==> src/rtl/riscv_pkg.sv <==
// -----------------------------------------------------------------------------
// riscv_pkg
//   Shared definitions for the decode -> execute boundary.
//   - XLEN / CTRL_W / RD_W      : datapath, ALU control and register index widths
//   - ALU_* codes               : alu_control_signal encodings seen by the ALU
//   - ex_op_t                   : one fully decoded op as held between ID and EX
//   - sb_state_e                : occupancy state of the 2-entry skid buffer
// -----------------------------------------------------------------------------
package riscv_pkg;

   localparam int XLEN   = 64;
   localparam int CTRL_W = 4;
   localparam int RD_W   = 5;

   // ALU control encodings. Bit 3 selects subtraction in the add/sub unit;
   // for the set-less-than pair bit 0 selects the unsigned compare.
   localparam logic [CTRL_W-1:0] ALU_ADD  = 4'b0000;
   localparam logic [CTRL_W-1:0] ALU_SUB  = 4'b1000;
   localparam logic [CTRL_W-1:0] ALU_SLT  = 4'b0010;
   localparam logic [CTRL_W-1:0] ALU_SLTU = 4'b0011;
   localparam logic [CTRL_W-1:0] ALU_AND  = 4'b0111;
   localparam logic [CTRL_W-1:0] ALU_OR   = 4'b0110;
   localparam logic [CTRL_W-1:0] ALU_XOR  = 4'b0100;

   // Operand B is stored already muxed, so the execute stage never sees
   // alu_src; rs2_data rides along for stores.
   typedef struct packed {
      logic [XLEN-1:0]   a;
      logic [XLEN-1:0]   b;
      logic [CTRL_W-1:0] alu_ctrl;
      logic [XLEN-1:0]   rs2_data;
      logic [RD_W-1:0]   rd;
      logic              reg_write;
   } ex_op_t;

   localparam int EX_OP_W = $bits(ex_op_t);

   // Encoding is {skid_valid, main_valid}, so the valid bits fall straight
   // out of the state register.
   typedef enum logic [1:0] {
      SB_EMPTY = 2'b00,
      SB_ONE   = 2'b01,
      SB_FULL  = 2'b11
   } sb_state_e;

endpackage

==> src/rtl/pipe_skid_buffer.sv <==
// -----------------------------------------------------------------------------
// pipe_skid_buffer
//   Generic 2-entry valid/ready skid buffer. Full throughput when the consumer
//   is always ready; absorbs one extra op when the consumer stalls, so the
//   producer-side ready can be a plain flop.
//
//   Handshake: a transfer happens on a rising edge where valid && ready on the
//   same side. Once out_valid is high, out_data is held bit-for-bit until the
//   transfer. in_ready comes straight from the state register and never
//   depends combinationally on out_ready or flush.
//
//   Ports
//     clk, rst_n     : clock, asynchronous active-low reset
//     flush          : synchronous kill of both slots (highest priority)
//     in_valid/ready : producer handshake
//     in_data [W]    : producer payload
//     out_valid/ready: consumer handshake
//     out_data [W]   : consumer payload (main slot)
//     state          : occupancy state, for debug/checkers
// -----------------------------------------------------------------------------
module pipe_skid_buffer
   import riscv_pkg::*;
#(
   parameter int W = 8
) (
   input  logic          clk,
   input  logic          rst_n,
   input  logic          flush,
   input  logic          in_valid,
   output logic          in_ready,
   input  logic [W-1:0]  in_data,
   output logic          out_valid,
   input  logic          out_ready,
   output logic [W-1:0]  out_data,
   output sb_state_e     state
);

   sb_state_e      state_q;
   sb_state_e      state_d;
   logic [W-1:0]   main_q;
   logic [W-1:0]   skid_q;

   logic           accept;
   logic           consume;
   logic           load_main_in;
   logic           load_main_skid;
   logic           load_skid;

   assign in_ready  = (state_q != SB_FULL);
   assign out_valid = (state_q != SB_EMPTY);
   assign out_data  = main_q;
   assign state     = state_q;

   assign accept  = in_valid && in_ready;
   assign consume = out_valid && out_ready;

   // State register
   always_ff @(posedge clk or negedge rst_n) begin
      if (!rst_n) begin
         state_q <= SB_EMPTY;
      end else begin
         state_q <= state_d;
      end
   end

   // Next state and slot load strobes
   always_comb begin
      state_d        = state_q;
      load_main_in   = 1'b0;
      load_main_skid = 1'b0;
      load_skid      = 1'b0;

      unique case (state_q)
         SB_EMPTY: begin
            if (accept) begin
               state_d      = SB_ONE;
               load_main_in = 1'b1;
            end
         end
         SB_ONE: begin
            if (accept && consume) begin
               load_main_in = 1'b1;
            end else if (accept) begin
               state_d   = SB_FULL;
               load_skid = 1'b1;
            end else if (consume) begin
               state_d = SB_EMPTY;
            end
         end
         SB_FULL: begin
            // in_ready is low here, so only a consume can move us.
            if (consume) begin
               state_d        = SB_ONE;
               load_main_skid = 1'b1;
            end
         end
         default: begin
            state_d = SB_EMPTY;
         end
      endcase

      // Flush wins over everything. Slot loads may still fire this cycle;
      // that is harmless because the slots are marked invalid.
      if (flush) begin
         state_d = SB_EMPTY;
      end
   end

   // Slot data. Not cleared on flush: stale data in an invalid slot is
   // never presented.
   always_ff @(posedge clk or negedge rst_n) begin
      if (!rst_n) begin
         main_q <= '0;
         skid_q <= '0;
      end else begin
         if (load_main_in) begin
            main_q <= in_data;
         end else if (load_main_skid) begin
            main_q <= skid_q;
         end
         if (load_skid) begin
            skid_q <= in_data;
         end
      end
   end

endmodule

==> src/rtl/id_ex_operand_stage.sv <==
// -----------------------------------------------------------------------------
// id_ex_operand_stage
//   ID/EX pipeline register in front of the execute-stage ALU. Picks operand B
//   (rs2 data or immediate) as the op enters, then holds the op in a 2-entry
//   skid buffer that presents it to the ALU over a valid/ready handshake.
//   flush kills every held op (branch mispredict).
//
//   Ports
//     clk, rst_n                    : clock, asynchronous active-low reset
//     in_valid / in_ready           : decode handshake
//     in_rs1_data, in_rs2_data [XLEN]: source operands
//     in_imm [XLEN]                 : sign-extended immediate
//     in_alu_src                    : 1 = operand B from in_imm, 0 = from rs2
//     in_alu_ctrl [CTRL_W]          : ALU control code
//     in_rd [RD_W], in_reg_write    : writeback destination / enable
//     flush                         : synchronous kill of all held ops
//     out_valid / out_ready         : execute-stage handshake
//     out_a, out_b [XLEN]           : ALU operands (B already muxed)
//     out_alu_ctrl [CTRL_W]         : alu_control_signal
//     out_rs2_data [XLEN]           : rs2 passthrough for stores
//     out_rd [RD_W], out_reg_write  : writeback destination / enable
//     dbg_state                     : skid buffer occupancy state
// -----------------------------------------------------------------------------
module id_ex_operand_stage
   import riscv_pkg::*;
#(
   parameter int XLEN   = riscv_pkg::XLEN,
   parameter int CTRL_W = riscv_pkg::CTRL_W,
   parameter int RD_W   = riscv_pkg::RD_W
) (
   input  logic              clk,
   input  logic              rst_n,

   input  logic              in_valid,
   output logic              in_ready,
   input  logic [XLEN-1:0]   in_rs1_data,
   input  logic [XLEN-1:0]   in_rs2_data,
   input  logic [XLEN-1:0]   in_imm,
   input  logic              in_alu_src,
   input  logic [CTRL_W-1:0] in_alu_ctrl,
   input  logic [RD_W-1:0]   in_rd,
   input  logic              in_reg_write,

   input  logic              flush,

   output logic              out_valid,
   input  logic              out_ready,
   output logic [XLEN-1:0]   out_a,
   output logic [XLEN-1:0]   out_b,
   output logic [CTRL_W-1:0] out_alu_ctrl,
   output logic [XLEN-1:0]   out_rs2_data,
   output logic [RD_W-1:0]   out_rd,
   output logic              out_reg_write,

   output sb_state_e         dbg_state
);

   ex_op_t in_op;
   ex_op_t out_op;

   // Operand B is chosen once, on the way in; the stored value is what the
   // ALU sees, so a held op cannot change if alu_src moves upstream.
   always_comb begin
      in_op           = '0;
      in_op.a         = in_rs1_data;
      in_op.b         = in_alu_src ? in_imm : in_rs2_data;
      in_op.alu_ctrl  = in_alu_ctrl;
      in_op.rs2_data  = in_rs2_data;
      in_op.rd        = in_rd;
      in_op.reg_write = in_reg_write;
   end

   pipe_skid_buffer #(
      .W (EX_OP_W)
   ) u_skid (
      .clk       (clk),
      .rst_n     (rst_n),
      .flush     (flush),
      .in_valid  (in_valid),
      .in_ready  (in_ready),
      .in_data   (in_op),
      .out_valid (out_valid),
      .out_ready (out_ready),
      .out_data  (out_op),
      .state     (dbg_state)
   );

   assign out_a         = out_op.a;
   assign out_b         = out_op.b;
   assign out_alu_ctrl  = out_op.alu_ctrl;
   assign out_rs2_data  = out_op.rs2_data;
   assign out_rd        = out_op.rd;
   assign out_reg_write = out_op.reg_write;

endmodule

==> config.mk <==
export PLATFORM = asap7
export DESIGN_NAME = id_ex_operand_stage
export DESIGN_NICKNAME = d
export VERILOG_FILES = /design/src/rtl/riscv_pkg.sv /design/src/rtl/pipe_skid_buffer.sv /design/src/rtl/id_ex_operand_stage.sv
export SDC_FILE = /design/constraint.sdc
export NUM_CORES = 1
export LEC_CHECK = 0
export BUFFER_PORTS_ARGS = -buffer_cell BUFx2_ASAP7_75t_R
export CAP_MARGIN = 0
export CORE_ASPECT_RATIO = 0.5
export CORE_UTILIZATION = 45
export CORNER = BC
export DETAILED_ROUTE_END_ITERATION = 7
export GPL_TIMING_DRIVEN = 0
export HOLD_SLACK_MARGIN = 8.0
export PLACE_DENSITY = 0.72
export SLEW_MARGIN = 20
export SYNTH_ARGS = -nofsm -noshare
export SYNTH_HDL_FRONTEND = slang
export SYNTH_SLANG_ARGS = --single-unit
==> constraint.sdc <==
# times in ps, capacitances in fF
create_clock -name clk -period 280 [get_ports clk]
set_input_delay 56 -clock clk [delete_from_list [all_inputs] [get_ports clk]]
set_output_delay 56 -clock clk [all_outputs]
set_load 5 [all_outputs]
==> qor.txt, run 1 <==
status -> completed
syn avg cell area -> 0.141 sq um
R2R depth -> 6
sequential cell area fraction in the yosys report -> 0.510
share of layout cells above drive strength 1 -> 0.367
post_cts resized -> 0
worst-skew pair later-pin latency -> 73 ps
largest net degree at the start of global routing -> 103
drt initial violations -> 678
nets -> 3298
Hold Vio Cnt, Final -> 0
clk root buf -> BUFx8
Leakage -> 171 nW
TritonCTS Buffers -> 20
Clk pin slew, worst setup/hold paths -> 24 ps
hold_sp -> in_rd[2]
WHS Endpoint -> u_skid.skid_q[3]
Boundary Pins -> 414
Core Area -> 661 sq um
starting density of the core -> 0.456
vias in the first global route -> 22.0k
Slew @ Worst Pin -> 249 ps
f_max -> 4.01 GHz
Via-to-Cell Ratio -> 7.20
CP required -> 332 ps
period utilization -> 0.890
Synth Warn # -> 1
crit path time final -> 249 ps
Reg-to-Reg End -> u_skid.out_data[156]
remaining antenna violation count -> 0
# placed instances -> 3131
RSZ-0062 raised after global routing -> false
pwr/cell area -> 17100 nW/um^2
DR vias -> 23.5k
max-cap violation count -> 0
critical path endpoint category -> flop
FF-to-FF Start -> u_skid.state[1]
first-pass GRT wire length -> 11.8 mm
GP Congestion -> 0.605
total gr overflow -> 0
Port Buffers -> 412
Die Footprint -> 785 sq um
synthesized area -> 302 sq um
Final Total Pwr -> 6.35 mW
Critical Path Fanout Max -> 10
CTS tree -> built
Slew headroom -> 0.222
Placement Setup Slack -> 45.1 ps
Reg2Reg Setup Slack -> 31 ps
synthesized flop and latch total -> 406
setup ws final -> 30.9 ps
HP Class -> primary input to flop
CP arrival -> 301 ps
final core utilization -> 0.561
hold depth -> 3
WL final -> 7.90 mm
CTS sink cnt -> 406
Setup CP Type -> flop to flop
Die W -> 38.6 microns
Layout Cells excl Fill -> 3268
commonest non-fill, non-tap cells in the layout -> BUFx2 (671), INVx1 (406), DFFASRHQNx1 (406), TIEHIx1 (406), AO21x1 (405)
CTS Buffer Depth -> 3
clk_skew -> 9.43 ps
worst hold margin -> 10.3 ps
Site Rows -> 67
GRT Util Overall -> 0.119
Post-CTS Setup Repair Bufs -> 0
drt drc -> 0
TritonRoute pass-1 iters -> 6
antenna diode count -> 0
post-synthesis cell count -> 2142
DP HPWL -> 5.99 mm
wire per inst -> 2.42 microns
VDD IR max -> 0.00609 V
library cells used by synthesis -> 19
synth-to-layout area growth -> 23.0%
most common cell after layout, fill and taps aside -> BUFx2
Worst setup SP type -> flop
FILL cells -> 3522
Slew Viols, Final -> 0
htree depth -> 1
Final Setup Violations -> 0
Die H -> 20.3 microns
-- repair_timing --
action / 4_1_cts / 5_1_grt
endpoints found under the hold margin: 110 / 25
endpoints found under the setup margin: 0 / 0
hold buffers: 80 / 25
-- through the flow --
step	instance area [sq um]	setup TNS [ps]
final	371	0
after floorplan	320	0
after CTS	369	0
after global routing	371	0
after global placement	354	-117727
after detailed placement	356	0
-- critical path, stage by stage, from the launching register on --
cell and delay [ps]:
DFFASRHQNx1 66, NAND2x1 33, BUFx2 37, BUFx2 32, OA22x2 21, AND3x1 19, AO21x1 12
-- cell type report --
| class | instances | area [sq um] | area share |
|---|---|---|---|
| tie | 406 | 17.8 | 0.0479 |
| buffer | 176 | 13.6 | 0.0367 |
| sequential | 406 | 154 | 0.415 |
| clock inverter | 4 | 0.306 | 0.000825 |
| multi-input combinational | 1152 | 116 | 0.314 |
| tap | 168 | 4.90 | 0.0132 |
| timing repair buffer | 521 | 39.1 | 0.105 |
| inverter | 407 | 17.8 | 0.0480 |
| clock buffer | 28 | 7.32 | 0.0197 |
-- worst max path at each step --
stage,startpoint,endpoint,slack (ps),cells after the start
6_report,u_skid.state[1],u_skid.out_data[156],31,6
5_1_grt,u_skid.state[1],u_skid.out_data[61],26,6
4_1_cts,u_skid.state[1],u_skid.out_data[67],39,6
3_5_place_dp,u_skid.state[1],u_skid.out_data[49],45,6
3_3_place_gp,rst_n,u_skid.skid_q[187],-351,1
2_1_floorplan,u_skid.state[1],u_skid.out_data[100],82,6
-- logic make-up after synthesis --
family,count (synthesis),share of synthesized area
simple gates,349,0.101
other cells,1,0.000145
buf+inv,583,0.104
compound gates,803,0.285
flops,406,0.510
-- routing by layer --
metal | part of all wire | wire, microns | global-route usage
M2 | 0.32 | 2510 | 0.247
M3 | 0.51 | 4050 | 0.255
M4 | 0.085 | 668 | 0.0199
M5 | 0.085 | 668 | 0.0571
M6 | 0 | 0 | 0
M7 | 0.00038 | 3 | 0
-- sequential cells by signal (all words and copies together) (netlist names) --
signal and count:
u_skid.skid_q 202, u_skid.state 2, u_skid.out_data 202
-- where the power goes --
part / total [mW] / switching, mW / internal [mW]
Sequential: 2.67 / 0.200 / 2.47
Combinational: 2.21 / 1.26 / 0.952
Clock: 1.48 / 0.744 / 0.734
Total: 6.35 / 2.20 / 4.15
-- synth_stat cells, drive strengths merged --
library cell | n | area [sq um]
OA22 | 139 | 20.3
AO21 | 405 | 35.4
NAND2 | 68 | 5.95
AND3 | 139 | 12.2
OR3 | 1 | 0.0875
OA211 | 130 | 15.2
OAI21 | 64 | 7.46
AND2 | 138 | 12.1
INV | 407 | 17.8
AOI21 | 65 | 7.58
NOR2 | 1 | 0.0875
OR2 | 2 | 0.175
DFFASRHQN | 406 | 154
TIEHI | 1 | 0.0437
BUF | 176 | 13.6
Power figures use the tool's default switching activity.
==> run 2, diff against run 1 <==
--- a/config.mk
+++ b/config.mk
@@ -11,7 +11,6 @@
 export CORE_UTILIZATION = 45
 export CORNER = BC
 export DETAILED_ROUTE_END_ITERATION = 7
-export GPL_TIMING_DRIVEN = 0
 export HOLD_SLACK_MARGIN = 8.0
 export PLACE_DENSITY = 0.72
 export SLEW_MARGIN = 20
==> run 2 against run 1 <==
  * The run now ends with slew limit unresolved
  * Power grew 0.88%
  * Worst hold slack gained 0.35 ps
  * Sequential power is essentially flat
  * Via count shrank 0.36%
  * Combinational power is essentially flat
  * Wire length shrank 2.8%
  * Clock power grew 5%
  * Worst setup slack lost 2.2 ps
  * Die area is the same
  * Cell count shrank 3.3%
  * Count of clock-buffer cells in the layout grew 1
  * Largest cell class unchanged
==> qor.txt, run 2 (synthesized netlist as in run 1, its figures left out) <==
critical path endpoint category -> flop
Slew @ Worst Pin -> 341 ps
clk root buf -> BUFx8
f_max -> 3.98 GHz
vias in the first global route -> 21.4k
multi-input logic area -> 117 sq um
TritonCTS Buffers -> 20
CP required -> 334 ps
most common cell after layout, fill and taps aside -> BUFx2
Setup CP Type -> flop to flop
Final Total Pwr -> 6.41 mW
Fin Setup TNS -> 0 ps
htree depth -> 1
crit path time final -> 251 ps
Hold Vio Cnt, Final -> 0
Final Setup Violations -> 0
antenna diode count -> 0
worst-skew pair later-pin latency -> 70 ps
setup ws final -> 28.8 ps
TritonRoute pass-1 iters -> 6
Leakage -> 169 nW
Port Buffers -> 413
synth-to-layout area growth -> 21.3%
Boundary Pins -> 414
drt drc -> 0
Placement Cell Area -> 350 sq um
Clk pin slew, worst setup/hold paths -> 16 ps
remaining antenna violation count -> 0
period utilization -> 0.897
Site Rows -> 67
nets -> 3187
M4 Wirelength -> 694 microns
RSZ-0062 raised after global routing -> false
CP arrival -> 305 ps
GP Congestion -> 0.582
VDD IR max -> 0.00869 V
Post-CTS Setup Repair Bufs -> 0
first-pass GRT wire length -> 11.6 mm
starting density of the core -> 0.456
register area -> 154 sq um
Die Footprint -> 785 sq um
CTS tree -> built
wire per inst -> 2.43 microns
failing checks -> slew limit
share of layout cells above drive strength 1 -> 0.346
Critical Path Fanout Max -> 66
pwr/cell area -> 17500 nW/um^2
CTS Buffer Depth -> 3
status -> finished with violations
DR vias -> 23.4k
max-cap violation count -> 0
commonest non-fill, non-tap cells in the layout -> BUFx2 (514), INVx1 (406), DFFASRHQNx1 (406), TIEHIx1 (406), AO21x1 (405)
total gr overflow -> 0
M3 wire len -> 4.02 mm
GRT Util Overall -> 0.115
Finished Cell Area -> 366 sq um
Placement Setup Slack -> 39.6 ps
FILL cells -> 3501
DRT M2 WL -> 2.42 mm
CTS sink cnt -> 406
Worst setup SP type -> flop
Core Area -> 661 sq um
Die H -> 20.3 microns
drt initial violations -> 626
Slew Viols, Final -> 25
DP HPWL -> 5.33 mm
WL final -> 7.68 mm
post_cts resized -> 0
clk_skew -> 7.61 ps
Die W -> 38.6 microns
Via-to-Cell Ratio -> 7.41
HP Class -> primary input to flop
Slew headroom -> -0.0672
largest net degree at the start of global routing -> 99
-- run 2: stage by stage --
stage          hold WS (ps)  instances  utilization
6_report               10.6       3161        0.553
5_1_grt                6.72       3161        0.553
4_1_cts                8.10       3131        0.550
3_5_place_dp           39.2       3024        0.529
3_3_place_gp           38.8       3024        0.529
2_1_floorplan          38.0       2547            -
-- run 2: what timing repair did --
| item | in CTS | in global routing |
|---|---|---|
| setup endpoints to repair | 0 | 0 |
| hold buffers | 71 | 30 |
| hold endpoints to repair | 105 | 30 |
-- run 2: power by group --
| part | switching [mW] | total [mW] | internal, mW |
|---|---|---|---|
| sequential | 0.200 | 2.66 | 2.46 |
| combinational | 1.25 | 2.19 | 0.941 |
| clock | 0.777 | 1.56 | 0.783 |
-- run 2: final timing paths --
check / to / slack, ps / cells past startpoint / start
worst min register to register: u_skid.skid_q[125] / 39 / 1 / u_skid.skid_q[125]
min in group asynchronous: u_skid.skid_q[54] / 13 / 2 / rst_n
max in group asynchronous: u_skid.out_data[180] / 108 / 3 / rst_n
worst max-delay path: u_skid.out_data[60] / 29 / 5 / u_skid.state[1]
worst max register to register: u_skid.out_data[60] / 29 / 5 / u_skid.state[1]
worst min-delay path: u_skid.skid_q[143] / 11 / 3 / in_rs1_data[5]
-- run 2: critical path: stages, from the launching register on --
cell and delay [ps]:
DFFASRHQNx1 61, NAND2x2 22, BUFx6f 22, OA22x2 38, AND3x1 18, AO21x1 13
-- run 2: cell type report --
type                            instances  area share
Clock buffer                           29      0.0210
Clock inverter                          7     0.00223
Inverter                              407      0.0487
Multi-Input combinational cell       1152       0.319
Sequential cell                       406       0.421
Tap cell                              168      0.0134
Tie cell                              406      0.0485
Timing Repair Buffer                  586       0.127
-- run 2: routing by layer --
| metal | track usage | part of all wire |
|---|---|---|
| M2 | 0.249 | 0.32 |
| M3 | 0.251 | 0.52 |
| M4 | 0.0164 | 0.090 |
| M5 | 0.0445 | 0.071 |
| M6 | 0 | 0 |
| M7 | 0 | 0 |
==> run 3, diff against run 2 <==
--- a/config.mk
+++ b/config.mk
@@ -12,6 +12,7 @@
 export CORNER = BC
 export DETAILED_ROUTE_END_ITERATION = 7
 export HOLD_SLACK_MARGIN = 8.0
+export MAX_ROUTING_LAYER = M5
 export PLACE_DENSITY = 0.72
 export SLEW_MARGIN = 20
 export SYNTH_ARGS = -nofsm -noshare
==> run 3 against run 2 <==
  * Largest power group unchanged
  * Critical path type unchanged
  * Register-to-register slack got worse by 9 ps
  * Die area did not move
  * Critical path depth rose by 1
  * Via count fell by 0.68%
  * Clock skew rose by 0.80 ps
  * Non-clock buffer count fell by 34
  * First-iteration DRC count fell by 1.8%
  * The run now ends clean
  * Maximum frequency fell by 3.3%
  * Sequential power barely moved
==> qor.txt, run 3 (synthesized netlist as in run 1, its figures left out) <==
status -> completed
nets -> 3153
cts hold-fix bufs -> 49
CTS tree -> built
hold_sp -> in_imm[17]
Worst path max stage delay -> 65 ps
DR vias -> 23.3k
drt initial violations -> 615
TritonCTS Buffers -> 20
synth-to-layout area growth -> 20.3%
GRT Util Overall -> 0.150
RSZ-0062 raised after global routing -> false
remaining antenna violation count -> 0
Die Footprint -> 785 sq um
post_cts resized -> 0
most common cell after layout, fill and taps aside -> BUFx2
Fin Setup TNS -> 0 ps
total gr overflow -> 0
Critical Path Most Common Cell -> BUFx6f
antenna diode count -> 0
CP arrival -> 323 ps
drt drc -> 0
vias in the first global route -> 21.2k
Critical Path Fanout Max -> 42
WL final -> 7.70 mm
critical path endpoint category -> flop
period utilization -> 0.928
TritonRoute pass-1 iters -> 4
GP Congestion -> 0.642
Slew Viols, Final -> 0
Port Buffers -> 413
Final Setup Violations -> 0
share of layout cells above drive strength 1 -> 0.339
pwr/cell area -> 17700 nW/um^2
Boundary Pins -> 414
Setup CP Type -> flop to flop
first-pass GRT wire length -> 11.6 mm
wire per inst -> 2.46 microns
max-cap violation count -> 0
Reg-to-Reg End -> u_skid.out_data[176]
commonest non-fill, non-tap cells in the layout -> BUFx2 (484), INVx1 (406), DFFASRHQNx1 (406), TIEHIx1 (406), AO21x1 (405)
Finished Cell Area -> 363 sq um
crit path time final -> 260 ps
Reg2Reg Setup Slack -> 20 ps
Core Area -> 661 sq um
Site Rows -> 67
Slew headroom -> 0.469
clk root buf -> BUFx8
hold depth -> 4
Worst setup SP type -> flop
starting density of the core -> 0.456
f_max -> 3.85 GHz
Die H -> 20.3 microns
Post-CTS Setup Repair Bufs -> 0
Clk pin slew, worst setup/hold paths -> 18 ps
Leakage -> 167 nW
Via-to-Cell Ratio -> 7.45
DP HPWL -> 5.34 mm
Die W -> 38.6 microns
Placement Cell Area -> 349 sq um
CTS Buffer Depth -> 3
worst-skew pair later-pin latency -> 73 ps
Hold Vio Cnt, Final -> 0
VDD IR max -> 0.00688 V
CTS sink cnt -> 406
crit path cell chain -> OA211x2 > BUFx6f > BUFx6f > OA22x2 > AND3x1 > AO21x1
HP Class -> primary input to flop
clk_skew -> 8.41 ps
slowest CP cell -> DFFASRHQNx1
htree depth -> 1
R2R depth -> 6
largest net degree at the start of global routing -> 64
CP required -> 344 ps
FF-to-FF Start -> u_skid.state[1]
WHS Endpoint -> u_skid.skid_q[91]
Slew @ Worst Pin -> 170 ps
==> run 3: routing by layer <==
layer / up-vias / GRT usage / wire (microns)
M3: 1748 / 0.251 / 4000
M1: 8265 / - / -
M7: - / - / 0
M4: 478 / 0.0190 / 694
M5: 0 / 0.0459 / 541
M6: 0 / - / 0
M2: 12800 / 0.244 / 2470
==> run 3: where the power goes <==
part | switching [mW] | total, mW | internal [mW]
clock | 0.778 | 1.58 | 0.802
combinational | 1.24 | 2.17 | 0.930
sequential | 0.200 | 2.66 | 2.46
total | 2.22 | 6.42 | 4.20
==> run 3: per-stage QoR <==
| step | power [mW] | instances | hold slack [ps] | utilization | setup WS (ps) |
|---|---|---|---|---|---|
| global route | 6.58 | 3126 | 7.67 | 0.549 | 23.5 |
| CTS | 6.42 | 3103 | 8.00 | 0.547 | 32.2 |
| finish | 6.42 | 3126 | 10.4 | 0.549 | 20.2 |
| global placement | 4.84 | 3019 | 38.8 | 0.528 | 50.7 |
| floorplan | 4.31 | 2547 | 38.0 | - | 81.9 |
| detailed placement | 4.85 | 3019 | 39.2 | 0.528 | 49.6 |
==> run 3: cell type report <==
cell class	instances	area, sq um
multi-input cells	1152	117
fillers	3501	298
tie cells	406	17.8
repair buffers	552	43.4
clock buffers	29	7.83
inverters	407	17.8
flip-flops and latches	406	154
well taps	168	4.90
clock inverters	6	0.787
==> run 3: critical path: cells and delay by family (launching register included) <==
| kind | cells | cell delay, ps |
|---|---|---|
| flops | 1 | 65 |
| buf+inv | 2 | 42 |
| simple gates | 1 | 13 |
| compound gates | 3 | 99 |
==> run 3: worst max path at each step <==
stage	to	start
2_1_floorplan	u_skid.out_data[100]	u_skid.state[1]
3_3_place_gp	u_skid.skid_q[1]	out_ready
3_5_place_dp	u_skid.out_data[190]	in_valid
4_1_cts	in_ready	u_skid.state[0]
5_1_grt	u_skid.out_data[1]	u_skid.state[1]
6_report	u_skid.out_data[176]	u_skid.state[1]
